==> src/rtl/cache_ctrl_if.sv <==
// cache_ctrl_if: bundles the processor-side request/response signals, the
// memory-side req/ack port and the performance counters of cache_ctrl.
//   slave  modport : used by cache_ctrl
//   master modport : used by the processor/memory side (or a testbench)
// Processor side : valid, rw, address_cache, data_wr, flush -> hit, gnt, data_rd
// Memory side    : mem_req, mem_we, mem_addr, mem_wdata -> mem_rdata, mem_ack
// Counters       : hit_count, miss_count
interface cache_ctrl_if #(
  parameter int ADDR_W = 12,
  parameter int DATA_W = 8
);
  logic              valid;
  logic              rw;
  logic [ADDR_W-1:0] address_cache;
  logic [DATA_W-1:0] data_wr;
  logic              flush;
  logic              hit;
  logic              gnt;
  logic [DATA_W-1:0] data_rd;
  logic              mem_req;
  logic              mem_we;
  logic [ADDR_W-1:0] mem_addr;
  logic [DATA_W-1:0] mem_wdata;
  logic [DATA_W-1:0] mem_rdata;
  logic              mem_ack;
  logic [15:0]       hit_count;
  logic [15:0]       miss_count;

  modport slave (
    input  valid, rw, address_cache, data_wr, flush, mem_rdata, mem_ack,
    output hit, gnt, data_rd, mem_req, mem_we, mem_addr, mem_wdata,
           hit_count, miss_count
  );

  modport master (
    output valid, rw, address_cache, data_wr, flush, mem_rdata, mem_ack,
    input  hit, gnt, data_rd, mem_req, mem_we, mem_addr, mem_wdata,
           hit_count, miss_count
  );
endinterface

==> src/rtl/cache_ctrl.sv <==
// cache_ctrl: direct-mapped, write-through, no-write-allocate data cache
// controller, one DATA_W-wide word per line.
// Ports:
//   clk  - single clock, all state changes on posedge
//   rst  - asynchronous active-low reset
//   bus  - cache_ctrl_if.slave: processor request/response, memory req/ack
//          port and 16-bit saturating hit/miss counters
//
// state  | meaning
// IDLE   | waiting for a request; flush handled here
// LOOKUP | tag compare, counters updated, store-hit line update
// FILL   | load miss: memory read until mem_ack, then line refill
// WRITE  | store (hit or miss): memory write until mem_ack
// RESP   | one-cycle gnt with hit flag and load data
module cache_ctrl #(
  parameter int ADDR_W  = 12,
  parameter int INDEX_W = 4,
  parameter int DATA_W  = 8
) (
  input  logic            clk,
  input  logic            rst,
  cache_ctrl_if.slave     bus
);
  localparam int LINES = 1 << INDEX_W;
  localparam int TAG_W = ADDR_W - INDEX_W;

  localparam logic [2:0] S_IDLE   = 3'd0;
  localparam logic [2:0] S_LOOKUP = 3'd1;
  localparam logic [2:0] S_FILL   = 3'd2;
  localparam logic [2:0] S_WRITE  = 3'd3;
  localparam logic [2:0] S_RESP   = 3'd4;

  logic [2:0]        state;
  logic              rw_q;
  logic [ADDR_W-1:0] addr_q;
  logic [DATA_W-1:0] wdata_q;
  logic [DATA_W-1:0] data_q;
  logic              hit_q;
  logic [15:0]       hit_cnt_q;
  logic [15:0]       miss_cnt_q;
  logic [LINES-1:0]  line_valid;
  logic [TAG_W-1:0]  tag_arr  [LINES];
  logic [DATA_W-1:0] data_arr [LINES];

  logic [INDEX_W-1:0] index;
  logic [TAG_W-1:0]   tag;
  logic               lookup_hit;

  assign index      = addr_q[INDEX_W-1:0];
  assign tag        = addr_q[ADDR_W-1:INDEX_W];
  assign lookup_hit = line_valid[index] && (tag_arr[index] == tag);

  always_ff @(posedge clk or negedge rst) begin
    if (!rst) begin
      state      <= S_IDLE;
      rw_q       <= 1'b0;
      addr_q     <= '0;
      wdata_q    <= '0;
      data_q     <= '0;
      hit_q      <= 1'b0;
      hit_cnt_q  <= '0;
      miss_cnt_q <= '0;
      line_valid <= '0;
    end else begin
      case (state)
        S_IDLE: begin
          if (bus.flush) begin
            line_valid <= '0;
          end else if (bus.valid) begin
            rw_q    <= bus.rw;
            addr_q  <= bus.address_cache;
            wdata_q <= bus.data_wr;
            state   <= S_LOOKUP;
          end
        end
        S_LOOKUP: begin
          hit_q <= lookup_hit;
          if (lookup_hit) begin
            if (hit_cnt_q != 16'hFFFF) hit_cnt_q <= hit_cnt_q + 16'd1;
          end else begin
            if (miss_cnt_q != 16'hFFFF) miss_cnt_q <= miss_cnt_q + 16'd1;
          end
          if (!rw_q) begin
            state <= S_WRITE;
          end else if (lookup_hit) begin
            data_q <= data_arr[index];
            state  <= S_RESP;
          end else begin
            state <= S_FILL;
          end
        end
        S_FILL: begin
          if (bus.mem_ack) begin
            line_valid[index] <= 1'b1;
            data_q            <= bus.mem_rdata;
            state             <= S_RESP;
          end
        end
        S_WRITE: begin
          if (bus.mem_ack) state <= S_RESP;
        end
        S_RESP:  state <= S_IDLE;
        default: state <= S_IDLE;
      endcase
    end
  end

  // Tag/data storage carries no reset; line_valid alone qualifies it.
  always_ff @(posedge clk) begin
    if (state == S_LOOKUP && !rw_q && lookup_hit) begin
      data_arr[index] <= wdata_q;
    end else if (state == S_FILL && bus.mem_ack) begin
      data_arr[index] <= bus.mem_rdata;
      tag_arr[index]  <= tag;
    end
  end

  // Outputs decode from state/registers only, so reset drops mem_req at once.
  assign bus.gnt        = (state == S_RESP);
  assign bus.hit        = (state == S_RESP) && hit_q;
  assign bus.data_rd    = data_q;
  assign bus.mem_req    = (state == S_FILL) || (state == S_WRITE);
  assign bus.mem_we     = (state == S_WRITE);
  assign bus.mem_addr   = ((state == S_FILL) || (state == S_WRITE)) ? addr_q : '0;
  assign bus.mem_wdata  = (state == S_WRITE) ? wdata_q : '0;
  assign bus.hit_count  = hit_cnt_q;
  assign bus.miss_count = miss_cnt_q;
endmodule

==> src/flat_wrapper.sv <==
// flat-port wrapper written by rule: the top's interface ports become plain ports
module cache_ctrl_flat 
#(
  parameter int ADDR_W  = 12,
  parameter int INDEX_W = 4,
  parameter int DATA_W  = 8
)
  (clk, rst, bus_valid, bus_rw, bus_address_cache, bus_data_wr, bus_flush, bus_mem_rdata, bus_mem_ack, bus_hit, bus_gnt, bus_data_rd, bus_mem_req, bus_mem_we, bus_mem_addr, bus_mem_wdata, bus_hit_count, bus_miss_count);
  cache_ctrl_if #(.ADDR_W(ADDR_W), .DATA_W(DATA_W)) bus_i ();
  input  logic clk;
  input  logic rst;
  input wire logic [$bits(bus_i.valid)-1:0] bus_valid;
  input wire logic [$bits(bus_i.rw)-1:0] bus_rw;
  input wire logic [$bits(bus_i.address_cache)-1:0] bus_address_cache;
  input wire logic [$bits(bus_i.data_wr)-1:0] bus_data_wr;
  input wire logic [$bits(bus_i.flush)-1:0] bus_flush;
  input wire logic [$bits(bus_i.mem_rdata)-1:0] bus_mem_rdata;
  input wire logic [$bits(bus_i.mem_ack)-1:0] bus_mem_ack;
  output wire logic [$bits(bus_i.hit)-1:0] bus_hit;
  output wire logic [$bits(bus_i.gnt)-1:0] bus_gnt;
  output wire logic [$bits(bus_i.data_rd)-1:0] bus_data_rd;
  output wire logic [$bits(bus_i.mem_req)-1:0] bus_mem_req;
  output wire logic [$bits(bus_i.mem_we)-1:0] bus_mem_we;
  output wire logic [$bits(bus_i.mem_addr)-1:0] bus_mem_addr;
  output wire logic [$bits(bus_i.mem_wdata)-1:0] bus_mem_wdata;
  output wire logic [$bits(bus_i.hit_count)-1:0] bus_hit_count;
  output wire logic [$bits(bus_i.miss_count)-1:0] bus_miss_count;
  assign bus_i.valid = bus_valid;
  assign bus_i.rw = bus_rw;
  assign bus_i.address_cache = bus_address_cache;
  assign bus_i.data_wr = bus_data_wr;
  assign bus_i.flush = bus_flush;
  assign bus_i.mem_rdata = bus_mem_rdata;
  assign bus_i.mem_ack = bus_mem_ack;
  assign bus_hit = bus_i.hit;
  assign bus_gnt = bus_i.gnt;
  assign bus_data_rd = bus_i.data_rd;
  assign bus_mem_req = bus_i.mem_req;
  assign bus_mem_we = bus_i.mem_we;
  assign bus_mem_addr = bus_i.mem_addr;
  assign bus_mem_wdata = bus_i.mem_wdata;
  assign bus_hit_count = bus_i.hit_count;
  assign bus_miss_count = bus_i.miss_count;
  cache_ctrl #(.ADDR_W(ADDR_W), .INDEX_W(INDEX_W), .DATA_W(DATA_W)) u_core (.clk(clk), .rst(rst), .bus(bus_i));
endmodule
==> config.mk <==
export PLATFORM = ihp-sg13g2
export DESIGN_NAME = cache_ctrl_flat
export DESIGN_NICKNAME = d
export VERILOG_FILES = /design/src/rtl/cache_ctrl_if.sv /design/src/rtl/cache_ctrl.sv /design/src/flat_wrapper.sv
export SDC_FILE = /design/constraint.sdc
export NUM_CORES = 1
export LEC_CHECK = 0
export BUFFER_PORTS_ARGS = -buffer_cell sg13g2_buf_4
export CELL_PAD_IN_SITES_DETAIL_PLACEMENT = 1
export CELL_PAD_IN_SITES_GLOBAL_PLACEMENT = 2
export CORE_MARGIN = 25
export CORE_UTILIZATION = 46
export DETAILED_ROUTE_END_ITERATION = 16
export GPL_TIMING_DRIVEN = 0
export PLACE_DENSITY = 0.85
export SLEW_MARGIN = 20
export SYNTH_ARGS = -nofsm -noshare
export SYNTH_HDL_FRONTEND = slang
export SYNTH_SLANG_ARGS = --single-unit
==> constraint.sdc <==
create_clock -name clk -period 2.2 [get_ports clk]
set_input_delay 0 -clock clk [delete_from_list [all_inputs] [get_ports clk]]
set_output_delay 0 -clock clk [all_outputs]
set_load 0.03 [all_outputs]
# Word-level counts from Yosys, hierarchy flattened
# Memories as Yosys holds them, arrays and structs flattened.
# Index checks and enable logic that the tools add are counted.
# Widths: inputs -> output; s select.
[word_totals]
register_bits = 81
ram_bits = 256
out_inout_bits = 64
wordCells = 76
mem_count = 2
[mem_list]
columns = ["memory", "words", "word_bits", "rd", "rd_ports_with_merged_regs", "wr", "line", "text"]
rows = [
  ["u_core.data_arr", 16, 8, 1, 0, 1, "cache_ctrl.sv:43", "logic [DATA_W-1:0] data_arr [LINES];"],
  ["u_core.tag_arr", 16, 8, 1, 0, 1, "cache_ctrl.sv:42", "logic [TAG_W-1:0] tag_arr [LINES];"],
]
[classes]
n_addsub = 2
order_cmp = 2
eq_ne = 14
mux = 25
bitwise_logic = 4
n_reduce_logical = 18
[ops]
columns = ["cell", "n"]
rows = [
  ["$mux 8", 5],
  ["$add 16x1->16 const B", 2],
  ["$mux 16", 2],
  ["$ne 16x16->1 const B", 2],
  ["$pmux 16 s2", 1],
  ["$or 16x16->16", 1],
  ["$pmux 8 s2", 1],
  ["$mux 3", 5],
  ["$reduce_and 3->1", 5],
  ["$mux 12", 1],
  ["$pmux 3 s3", 1],
  ["$eq 8x8->1", 1],
  ["$ne 2x2->1 const B", 4],
  ["$mux 1", 7],
  ["$eq 3x2->1 const B", 2],
  ["$logic_and 1x1->1", 6],
  ["$ne 2x1->1 const B", 3],
  ["$lt 4x5->1 const B", 1],
  ["$bmux 1 s4", 1],
  ["$demux 1 s4", 1],
  ["$ge 4x1->1 const B", 1],
  ["$reduce_and 4->1", 1],
  ["$reduce_bool 2->1", 2],
  ["$eq 3x1->1 const B", 1],
  ["7 further kinds", 8],
]

# Longest topological paths before layout
# Gate-level depths: netlist (run 1).
[logic_depth]
word_depth = 7
mapped_depth = 14

# Worst setup path before layout (run 1)
# OpenSTA, ideal clock, no wires.
[synth_path]
path_kind = "register -> register"
startpoint = "reg u_core.addr_q[0]"
endpoint = "mem u_core.data_arr[9][0]"
setup_time_ns = 0.122
arrival_ns = 1.731
t_required_ns = 2.078
path_slack_ns = 0.346
stages_incl_launch_ff = 14
path_buffers = 5
path_cell_list = "dfrbpq_1 -> buf_16 -> buf_16 -> mux2_1 -> mux4_1 -> xnor2_1 -> nand4_1 -> a221oi_1 -> and2_1 -> buf_4 -> buf_8 -> a21o_1 -> buf_8 -> mux2_1"
[synth_via]
elab_chain_len = 7
elab_cells_between_ends = 12
[synth_rtl]
columns = ["element", "line", "text"]
rows = [
  ["start, declared", "cache_ctrl.sv:35", "logic [ADDR_W-1:0] addr_q;"],
  ["start signal, assigned", "cache_ctrl.sv:71", "addr_q <= bus.address_cache;"],
  ["$mem_v2 16x8 / $bmux 1 s4 (equally long branches)", "-", ""],
  ["$eq 8x8->1 / $mux 1 (equally long branches)", "cache_ctrl.sv:51", "assign lookup_hit = line_valid[index] && (tag_arr[index] == tag);"],
  ["$logic_and 1x1->1", "cache_ctrl.sv:51", ""],
  ["$logic_and 1x1->1", "cache_ctrl.sv:110", "if (state == S_LOOKUP && !rw_q && lookup_hit) begin"],
  ["$mux 1", "cache_ctrl.sv:110", ""],
  ["$mux 1 (on tied branches)", "cache_ctrl.sv:113, cache_ctrl.sv:111", ""],
  ["$mux 8 (no line) / $or 1x1->1 (equally long branches)", "-", ""],
  ["end, declared", "cache_ctrl.sv:43", ""],
]
# Several ways; a longest one is shown, not always the timed one. The select of a mux whose other input is x is not followed.

# Worst setup path in the final report (run 1)
[layout_path]
startpoint = "reg u_core.addr_q[0]"
endpoint = "reg u_core.miss_cnt_q[9] (netlist: u_core.bus.miss_count[9])"
[layout_via]
elab_chain_len = 5
elab_cells_between_ends = 7
[layout_rtl]
columns = ["element", "line", "text"]
rows = [
  ["$mem_v2 16x8 / $bmux 1 s4 (equally long branches)", "-", ""],
  ["$eq 8x8->1 / $mux 1 (equally long branches)", "cache_ctrl.sv:51", ""],
  ["$logic_and 1x1->1 (*)", "cache_ctrl.sv:51", ""],
  ["$not 1->1 (no line) (*)", "-", ""],
  ["$reduce_and 3->1 (no line) (*)", "-", ""],
  ["end signal, assigned", "cache_ctrl.sv:81", "if (miss_cnt_q != 16'hFFFF) miss_cnt_q <= miss_cnt_q + 16'd1;"],
  ["end, declared", "cache_ctrl.sv:40", "logic [15:0] miss_cnt_q;"],
]
# Mark *: on every way between the ends. The rest lies on a longest branch, timed or not. The select of a mux whose other input is x is not followed.
# A chain may end at the register's enable or synchronous reset.

==> results of run 1 <==
-- cell type report --
cell class,instances,area (um2),area share [%]
clock inverter,1,5.44,0.0143
buffer,125,1640,4.32
inverter,24,131,0.344
multi-input combinational,697,11700,30.8
tie,256,1860,4.89
clock buffer,58,2430,6.40
sequential,337,16500,43.4
timing repair buffer,269,3720,9.77
-- sequential cells by signal (all words and copies together) (netlist names) --
register,flops
u_core.state,3
u_core.bus.miss_count,16
u_core.line_valid,16
u_core.bus.hit_count,16
u_core.bus.data_rd,8
u_core.data_arr,128
u_core.tag_arr,128
u_core.hit_q,1
u_core.rw_q,1
u_core.wdata_q,8
u_core.addr_q,12
-- through the flow --
step                cell area [um2]  worst slack (ps)  total power, mW  hold WS, ps  utilization, %
floorplan                     31500               346             16.5         97.0               -
detailed placement            33700             -1140             18.8          197            53.3
CTS                           37400             -96.6             24.6         17.3            59.2
global route                  38000              -271             25.6         43.8            60.1
global placement              32900              -170             18.2          196            52.1
finish                        38000              -109             24.7         51.0            60.1
-- repair_timing --
item / 4_1_cts / 5_1_grt
pin swaps: 12 / 30
setup buffers: 19 / 20
endpoints found under the setup margin: 313 / 234
resized for setup: 115 / 56
hold endpoints to repair: 32 / 0
hold buffers: 31 / 0
-- report_power, final --
part / internal, mW / switching (mW)
sequential: 11.0 / 0.703
clock: 3.52 / 1.85
combinational: 4.20 / 3.43
-- synth_stat cells, types with 5 or more instances --
master,n,area share (%)
buf_1,70,1.7
and2_1,31,0.95
nor4_1,22,0.81
nor3_1,34,1.0
mux2_1,326,20
mux4_1,65,8.3
a21o_1,19,0.81
xnor2_1,25,1.2
inv_1,24,0.44
nand4_1,9,0.33
buf_8,21,1.7
nand2b_1,13,0.40
dfrbpq_1,337,56
buf_4,5,0.24
nand2_1,20,0.49
a221oi_1,10,0.49
nand3_1,17,0.52
xor2_1,18,0.88
buf_2,26,0.80
nor2b_1,13,0.40
o21ai_1,13,0.40
nor2_1,39,0.95
-- cells by family (layout without fill, tap and decap cells) --
family          count (synthesis)  after routing
mux                           391            391
flops                         337            337
simple gates                  217            217
buf+inv                       149            477
compound gates                 46             46
xor+xnor                       43             43
other cells                     1            256
-- layer usage --
metal	vias to the layer above	track usage (%)	share of wire [%]
Metal1	5499	-	-
Metal2	5116	21.9	53
Metal3	160	15.1	45
Metal4	7	0.179	1.7
Metal5	-	0	0.052
-- worst max-delay path: cells and delay by family, from the launching register on --
family,cells,cell delay (ps)
XOR/XNOR,2,290
AND/OR/NAND/NOR,3,330
buffers and inverters,10,770
flip-flops,1,200
multiplexers,3,570
-- worst max-delay path by stage --
stage	startpoint	endpoint	slack, ps	cells past startpoint
after global routing	u_core.addr_q[0]	u_core.data_arr[9][1]	-270	16
after detailed placement	u_core.addr_q[1]	u_core.data_arr[14][3]	-1140	16
final	u_core.addr_q[0]	u_core.bus.miss_count[9]	-110	18
after floorplan	u_core.addr_q[0]	u_core.data_arr[9][0]	350	13
after global placement	u_core.addr_q[0]	u_core.data_arr[14][2]	-170	13
after CTS	u_core.addr_q[0]	u_core.data_arr[10][7]	-100	16
==> reports/metrics.csv, run 1 <==
stage,metric,value,unit
run_status,outcome,"finished, violations left",
run_status,violated checks,setup timing,
worst_setup_path,Reg2Reg Setup Slack,-110,ps
pwr,pwr/cell area,649,mW/mm2
floorplanning,Die W,304,um
clock_tree,CTS buffer count,52,
yosys,Synth Register Bits,337,
floorplanning,I/O pin count,98,
yosys,Simple-Gate Fraction of Synth Area,6.77,%
worst_setup_path,worst r2r dst,u_core.bus.miss_count[9],
yosys,Compound-Gate Fraction of Synth Area,1.83,%
yosys,largest family of logic cells by synthesized area,multiplexers,
floorplanning,Core ar.,0.0632,mm2
sta,max-fanout violation count,0,
finish,Antenna Cells,0,
place,Post-Place Cells,1640,
drt,DRC viols,0,
worst_setup_path,Slowest cell on crit path,mux4_1,
grt,gr ovfl total,0,
grt,Total GRT Usage,9.12,%
grt,largest net degree at the start of global routing,9,
yosys,synth unique cells,34,
drt,WL/cell,36.9,um
floorplanning,Initial Util,46.9,%
sta,minimum clock period,2310,ps
drt,number of nets still failing antenna checks after routing,0,
sta,Slew headroom,79.4,%
drt,Metal2 WL,34.5,mm
clock_tree,CTS H-tree lvls,3,
finish,share of layout cells above drive strength 1,17.1,%
drt,drt pass-1 iters,4,
yosys,yosys warns,1,
sta,max-slew violations,0,
finish,Post-Layout Cell Count,1767,
worst_setup_path,CP cell instances,"buf_16, buf_16, buf_16, buf_1, mux4_1, mux2_2, xor2_1, nor4_2, mux2_2, and2_1, buf_8, buf_16, buf_16, buf_16, buf_16, buf_16, nor4_2, xnor2_1",
worst_hold_path,hold depth,5,
drt,final wirelength,65.3,mm
place,routability cong.,0.526,
worst_setup_path,Crit Path Category,reg -> reg,
worst_setup_path,FF-to-FF Start,u_core.addr_q[0],
worst_setup_path,Max Fanout on Critical Path,8,
finish,"most common cell after layout, fill and taps aside",dfrbpq_1,
clock_tree,clock buffer depth,3,
yosys,"Cell Area, Synth",0.0297,mm2
pwr,worst vdd ir,12.6,mV
yosys,Gate Count Post-Synth,1184,
finish,fillcell total,3507,
sta,setup TNS,-7090,ps
worst_setup_path,Startpoint Class,flip-flop,
drt,Metal4 WL post-DR,1.12,mm
pwr,Pleak,1740,nW
drt,drt first-iter violations,513,
yosys,Synth Area per Inst,25.1,um2
worst_setup_path,"Largest stage delay, worst path",230,ps
worst_hold_path,Min-Delay Endpoint,u_core.state[0],
floorplanning,row count,66,
sta,Clock Skew,17.0,ps
yosys,"Seq/Total Area, Yosys",55.7,%
clock_tree,Worst-path clk slew,30,ps
sta,count of final setup violators,138,
sta,"Worst Setup Slack, final",-109,ps
place,hpwl dp,48.4,mm
sta,period utilization,105,%
run,max-cap viol count,0,
drt,Via density,6.10,
place,PortBufs,97,
yosys,xor and xnor fraction of the mapped netlist area,2.10,%
clock_tree,CTS tree,built,
floorplanning,Die Area,0.0924,mm2
sta,unrepaired setup endpoints after global routing,yes,
drt,Vias,10800,
worst_setup_path,crit-path most repeated cell,buf_16,
finish,fin nets,1796,
finish,most frequent cells in the layout,"dfrbpq_1 (336), mux2_1 (323), tiehi (256)",
floorplanning,tap cells,0,
worst_setup_path,crit path DAT,2500,ps
yosys,mux contribution to synthesized area,28.3,%
worst_setup_path,CP Data Required Time,2390,ps
yosys,top_reg_cell synth,dfrbpq_1,
grt,vias in the first global route,12000,
sta,pin slew with the least headroom to its limit,516,ps
clock_tree,Clock Root Buffer,buf_8,
grt,global-route wire length before repair,96.4,mm
clock_tree,clock sinks,337,
grt,initial antenna violation count,0,
sta,Max Freq,0.433,GHz
worst_setup_path,Reg2Reg Depth,18,
worst_setup_path,endpoint class of the critical path,flip-flop,
worst_hold_path,hold path start,bus_valid,
floorplanning,die height,304,um
clock_tree,worst-skew pair later-pin latency,330,ps
sta,Fin. Hold Viols,0,
worst_hold_path,worst hold path type,in -> reg,
drt,WL Metal3,29.6,mm
finish,Layout area overhead,28.2,%
(Power assumes the default switching activity.)
==> inputs of run 2 (changes only) <==
CORE_UTILIZATION = 47   (was 46)
CTS_BUF_LIST = sg13g2_buf_8   (was default)
PLACE_DENSITY = 0.87   (was 0.85)
==> run 2 against run 1 <==
Net effect: the run still ends with setup timing unresolved; power decreased by 7.5%; routed wire length decreased by 2.4%; count of clock-buffer cells in the layout decreased by 1; core utilization decreased by 1.1 points; critical path type unchanged; critical endpoint is now u_core.data_arr[9][2].
==> reports/metrics.csv, run 2 (synthesis results as in run 1) <==
stage,metric,value,unit
worst_hold_path,worst hold path type,in -> reg,
clock_tree,Clock Root Buffer,buf_8,
worst_setup_path,FF-to-FF Start,u_core.addr_q[0],
worst_setup_path,CP Data Required Time,2380,ps
worst_setup_path,"CP delay by family, top",buffers and inverters,
finish,Regs by FF count,"u_core.data_arr: 128 flops, u_core.tag_arr: 128 flops",
clock_tree,clock buffer depth,3,
grt,vias in the first global route,11900,
pwr,worst vdd ir,8.28,mV
drt,final wirelength,63.7,mm
pwr,Gate power share,33.5,%
grt,gr ovfl total,0,
worst_setup_path,start point of the critical path,u_core.addr_q[0],
pwr,Switch Pwr,5.67,mW
sta,max-fanout violation count,0,
place,Placed Area,0.0337,mm2
worst_setup_path,"Largest stage delay, worst path",230,ps
sta,unrepaired setup endpoints after global routing,yes,
grt,global-route wire length before repair,94.3,mm
sta,pin slew with the least headroom to its limit,517,ps
finish,share of layout cells above drive strength 1,16.8,%
finish,Post-Layout Cell Count,1765,
worst_setup_path,Startpoint Class,flip-flop,
finish,fin nets,1794,
sta,count of final setup violators,116,
drt,Via density,6.05,
finish,most frequent cells in the layout,"dfrbpq_1 (335), mux2_1 (323), tiehi (256)",
sta,max-slew violations,0,
worst_hold_path,hold path start,bus_valid,
grt,Metal4 usage,0.0856,%
run_status,violated checks,setup timing,
clock_tree,clock sinks,337,
worst_setup_path,Slowest cell on crit path,mux4_1,
place,PortBufs,97,
worst_setup_path,Max Fanout on Critical Path,8,
floorplanning,Initial Util,47.5,%
run_status,outcome,"finished, violations left",
grt,Total GRT Usage,9.19,%
sta,Clock Skew,18.3,ps
floorplanning,Core ar.,0.0625,mm2
drt,number of nets still failing antenna checks after routing,0,
run,max-cap viol count,0,
clock_tree,CTS H-tree lvls,3,
clock_tree,CTS buffer count,52,
grt,Metal3 GRT Util,15.0,%
pwr,Pleak,1730,nW
worst_setup_path,crit path DAT,2490,ps
sta,minimum clock period,2300,ps
drt,Vias,10700,
floorplanning,row count,66,
sta,Max Freq,0.434,GHz
floorplanning,Die Area,0.0907,mm2
pwr,switch share,24.9,%
pwr,pwr/cell area,619,mW/mm2
grt,largest net degree at the start of global routing,9,
clock_tree,Worst-path clk slew,30,ps
place,hpwl dp,47.9,mm
finish,Layout area overhead,24.3,%
sta,period utilization,105,%
place,routability cong.,0.531,
floorplanning,Die W,301,um
grt,GRT Metal2 Usage,22.4,%
sta,Fin. Hold Viols,0,
drt,drt first-iter violations,455,
pwr,total power,22.8,mW
pwr,Clock power frac,15.3,%
clock_tree,worst-skew pair later-pin latency,310,ps
sta,Slew headroom,79.4,%
pwr,Int Pwr,17.1,mW
worst_setup_path,crit-path most repeated cell,buf_16,
place,Post-Place Cells,1641,
drt,DRC viols,0,
drt,drt pass-1 iters,4,
floorplanning,die height,301,um
drt,WL/cell,36.1,um
finish,final non-filler cell area,0.0369,mm2
worst_setup_path,endpoint class of the critical path,flip-flop,
worst_setup_path,Crit Path Category,reg -> reg,
finish,"most common cell after layout, fill and taps aside",dfrbpq_1,
sta,"Worst Setup Slack, final",-103,ps
grt,gr busiest metal,Metal2,
floorplanning,I/O pin count,98,
grt,initial antenna violation count,0,
worst_setup_path,WP buf/inv,8,
pwr,Seq pwr share,51.2,%
finish,Antenna Cells,0,
floorplanning,tap cells,0,
worst_setup_path,CP cell instances,"buf_16, buf_16, buf_16, buf_1, mux2_1, mux4_1, xnor2_1, nand4_1, a221oi_1, and2_1, buf_8, buf_8, buf_16, a21o_1, buf_8, mux2_1",
clock_tree,CTS tree,built,
==> run 2: power groups by stage <==
stage / Clock (mW) / Combinational [mW] / Sequential [mW]
floorplan: 0 / 4.89 / 11.6
global placement: 0 / 6.54 / 11.7
detailed placement: 0 / 7.01 / 11.7
CTS: 3.51 / 7.53 / 11.7
global route: 3.74 / 8.19 / 11.8
finish: 3.49 / 7.65 / 11.7
==> run 2: worst paths after layout <==
path,to,slack [ps],cells past startpoint
worst max-delay path,u_core.data_arr[9][2],-100,16
worst max register to register,u_core.data_arr[9][2],-100,16
max in group asynchronous,u_core.bus.miss_count[5],1300,5
worst min-delay path,u_core.wdata_q[7],40,4
worst min register to register,u_core.bus.hit_count[3],290,1
min in group asynchronous,u_core.state[1],310,3
==> run 2: what timing repair did <==
action | in CTS | in global routing
gates cloned | 0 | 0
resized for setup | 120 | 39
hold buffers | 30 | 0
pin swaps | 20 | 16
setup buffers | 34 | 12
setup endpoints to repair | 312 | 232
endpoints found under the hold margin | 32 | 0
==> run 2: per-layer routing <==
layer,share of wire [%],wire length (um),vias up
Metal2,54,34300,5094
Metal4,1.0,648,3
Metal1,-,-,5496
Metal5,0.036,23,-
Metal3,45,28700,94
==> run 2: final cells by class <==
type,count,area (um2)
timing repair buffer,268,3680
tie,256,1860
fill,3536,25600
sequential,337,16500
buffer,124,1640
inverter,24,131
multi-input combinational,697,11700
clock inverter,2,18.1
clock buffer,57,1340
==> run 2: per-stage QoR <==
| stage | TNS (ps) | hold slack (ps) | util [%] | setup slack (ps) |
|---|---|---|---|---|
| finish | -6400 | 35.6 | 59.0 | -103 |
| global route | -31800 | 6.98 | 59.0 | -280 |
| CTS | -10430 | 5.81 | 58.4 | -133 |
| detailed placement | -214820 | 196 | 53.9 | -1170 |
| global placement | -12430 | 196 | 52.7 | -158 |
| floorplan | 0 | 97.0 | - | 346 |
==> run 2: worst reg2reg max path: cells and delay by family, from the launching register on <==
family	cells	stage delay [ps]
simple gates	2	310
flops	1	200
buf+inv	8	670
xor+xnor	1	110
compound gates	2	330
mux	3	570
==> inputs of run 3 (changes only) <==
ABC_AREA = 1   (was default)
CORE_UTILIZATION = 41   (was 47)
PLACE_DENSITY = 0.86   (was 0.87)
==> run 3 against run 2 <==
Net effect: the run still ends with setup timing unresolved; register-to-register slack worse by 90 ps; flip-flop and latch count did not move; sequential power is 4% higher; global-route usage grew 1.6 points; die area grew 14%; core utilization is 5.5 points lower; critical path depth up 9; via count up 45%.
==> reports/metrics.csv, run 3 <==
stage,metric,value,unit
floorplanning,Die Area,0.103,mm2
clock_tree,clock sinks,337,
finish,most frequent cells in the layout,"nand2_1 (595), dfrbpq_1 (336), tiehi (256)",
drt,drt first-iter violations,1008,
drt,Via density,5.87,
grt,initial antenna violation count,0,
yosys,area share of the largest cell type after synthesis,54.6,%
finish,Layout area overhead,28.4,%
floorplanning,row count,71,
pwr,Pleak,2110,nW
clock_tree,clock buffer depth,3,
drt,drt pass-1 iters,5,
grt,Metal3 GRT Util,15.9,%
run,max-cap viol count,0,
clock_tree,CTS buffer count,52,
yosys,"Seq/Total Area, Yosys",54.6,%
finish,"most common cell after layout, fill and taps aside",nand2_1,
yosys,"Cell Area, Synth",0.0302,mm2
worst_setup_path,Reg2Reg Depth,25,
sta,Max Freq,0.417,GHz
place,Post-Place Cells,2457,
sta,Clock Skew,13.9,ps
grt,largest net degree at the start of global routing,9,
grt,Total GRT Usage,10.8,%
grt,global-route wire length before repair,125,mm
worst_hold_path,worst hold path type,in -> reg,
drt,final wirelength,86.6,mm
run_status,outcome,"finished, violations left",
sta,Slew headroom,86.0,%
worst_setup_path,Max Fanout on Critical Path,8,
sta,setup TNS,-19240,ps
clock_tree,CTS tree,built,
floorplanning,Initial Util,41.6,%
finish,fin nets,2666,
yosys,Gate Count Post-Synth,1963,
drt,Vias,15500,
place,routability cong.,0.492,
drt,DRC viols,0,
worst_setup_path,endpoint class of the critical path,flip-flop,
yosys,largest area contributor in the netlist,dfrbpq_1,
finish,fillcell total,4945,
sta,max-slew violations,0,
yosys,synth unique cells,32,
yosys,Post-synth top cells,"nand2_1 (638), dfrbpq_1 (337), nand3_1 (198), o21ai_1 (168), nor2_1 (162)",
yosys,Synth Register Bits,337,
yosys,"count leader, synth",nand2_1,
clock_tree,Clock Root Buffer,buf_8,
floorplanning,die height,322,um
run_status,violated checks,setup timing,
sta,unrepaired setup endpoints after global routing,yes,
sta,Fin. Hold Viols,0,
grt,gr busiest metal,Metal2,
yosys,top_reg_cell synth,dfrbpq_1,
yosys,yosys warns,1,
sta,period utilization,109,%
pwr,pwr/cell area,609,mW/mm2
worst_setup_path,CP Data Required Time,2380,ps
finish,Antenna Cells,0,
grt,vias in the first global route,15700,
sta,"Worst Setup Slack, final",-197,ps
sta,pin slew with the least headroom to its limit,350,ps
clock_tree,CTS H-tree lvls,3,
finish,Regs by FF count,"u_core.data_arr: 128 flops, u_core.tag_arr: 128 flops",
sta,minimum clock period,2400,ps
floorplanning,Die W,322,um
place,hpwl dp,66.9,mm
worst_setup_path,Startpoint Class,flip-flop,
finish,Post-Layout Cell Count,2637,
worst_setup_path,Crit Path Category,reg -> reg,
finish,share of layout cells above drive strength 1,16.0,%
grt,Metal4 usage,0.260,%
pwr,worst vdd ir,18.7,mV
finish,Finished Core Util,53.5,%
floorplanning,I/O pin count,98,
drt,WL/cell,32.9,um
sta,count of final setup violators,159,
yosys,"top cells by area, synth","dfrbpq_1 (55%), nand2_1 (15%), nand3_1 (5.9%)",
place,PortBufs,97,
sta,max-fanout violation count,0,
grt,GRT Metal2 Usage,28.1,%
floorplanning,Core ar.,0.0727,mm2
yosys,Synth Area per Inst,15.4,um2
clock_tree,Worst-path clk slew,40,ps
grt,gr ovfl total,0,
worst_setup_path,crit path DAT,2580,ps
floorplanning,tap cells,0,
clock_tree,worst-skew pair later-pin latency,310,ps
worst_hold_path,hold depth,4,
drt,number of nets still failing antenna checks after routing,0,
[run 3: cell count changes in the layout (fill, tap and decap cells not counted), moves of 31 or more]
cell,change
mux2_1,-322
buf_1,+68
nand2_2,+74
o21ai_1,+155
inv_1,+50
a21oi_1,+80
nor2_2,+31
nor2_1,+96
mux4_1,-65
nand3_1,+181
a22oi_1,+65
nand2_1,+575
[run 3: cell type report]
| type | count | area (um2) | share of cell area, % |
|---|---|---|---|
| Buffer | 130 | 1690 | 4.35 |
| Clock buffer | 57 | 1340 | 3.46 |
| Clock inverter | 2 | 23.6 | 0.0607 |
| Inverter | 78 | 448 | 1.15 |
| Multi-Input combinational cell | 1414 | 12100 | 31.1 |
| Sequential cell | 337 | 16500 | 42.5 |
| Tie cell | 256 | 1860 | 4.78 |
| Timing Repair Buffer | 363 | 4900 | 12.6 |
[run 3: kinds of logic (layout without fill, tap and decap cells)]
kind of cell / count (synthesis) / after routing / synth area share (%)
buf+inv: 211 / 630 / 6.35
flops: 337 / 337 / 54.6
other cells: 1 / 256 / 0.0240
xor+xnor: 28 / 28 / 1.34
compound gates: 318 / 318 / 9.96
simple gates: 1067 / 1067 / 27.7
mux: 1 / 1 / 0.0600
[run 3: final timing paths]
kind | from | end | slack [ps]
setup / recovery | u_core.addr_q[0] | u_core.data_arr[12][4] | -200
hold / removal | bus_valid | u_core.rw_q | 80
setup reg to reg | u_core.addr_q[0] | u_core.data_arr[12][4] | -200
hold reg to reg | u_core.data_arr[10][7] | u_core.data_arr[10][7] | 290
max in group asynchronous | rst | u_core.line_valid[10] | 1290
min in group asynchronous | rst | u_core.wdata_q[7] | 110
[run 3: layer usage]
layer | share of wire [%] | up-vias | wire length, um
Metal1 | - | 7788 | -
Metal2 | 57 | 7365 | 49400
Metal3 | 40 | 308 | 34900
Metal4 | 2.7 | 7 | 2320
Metal5 | 0.11 | - | 97
[run 3: timing repair]
| action | in CTS | in global routing |
|---|---|---|
| pin swaps | 29 | 93 |
| setup buffers | 40 | 59 |
| hold buffers | 32 | 0 |
| setup endpoints to repair | 274 | 283 |
| endpoints found under the hold margin | 32 | 0 |
| gates resized for setup | 175 | 88 |
[run 3: report_power, final]
| part | total [mW] | internal [mW] | switching [mW] |
|---|---|---|---|
| combinational | 7.86 | 3.03 | 4.83 |
| clock | 3.57 | 1.92 | 1.65 |
| sequential | 12.2 | 11.4 | 0.786 |
| total | 23.7 | 16.4 | 7.26 |
[run 3: worst max-delay path: stages (launching register included)]
cell	delay, ps
dfrbpq_2	220
buf_8	90
buf_8	80
nand2_2	90
buf_8	100
buf_16	80
buf_8	80
buf_16	80
nor2_2	50
a21oi_1	40
nand2_1	70
nand2_2	60
nand2_2	60
nor2_2	50
a21oi_2	70
nand2_2	60
nor3_2	180
nand3_1	160
nand2_2	90
buf_16	100
buf_8	70
buf_16	70
buf_8	70
buf_16	70
nand3_1	110
nand2_1	70
[run 3: stage by stage]
step,instance area (um2),power (mW),worst slack [ps],hold WS (ps)
3_3_place_gp,33500,18.2,-274,182
4_1_cts,37900,23.3,-213,33.1
2_1_floorplan,32100,15.8,432,97.0
5_1_grt,38800,24.7,-397,46.5
3_5_place_dp,34500,18.9,-1930,184
6_report,38800,23.7,-197,80.1
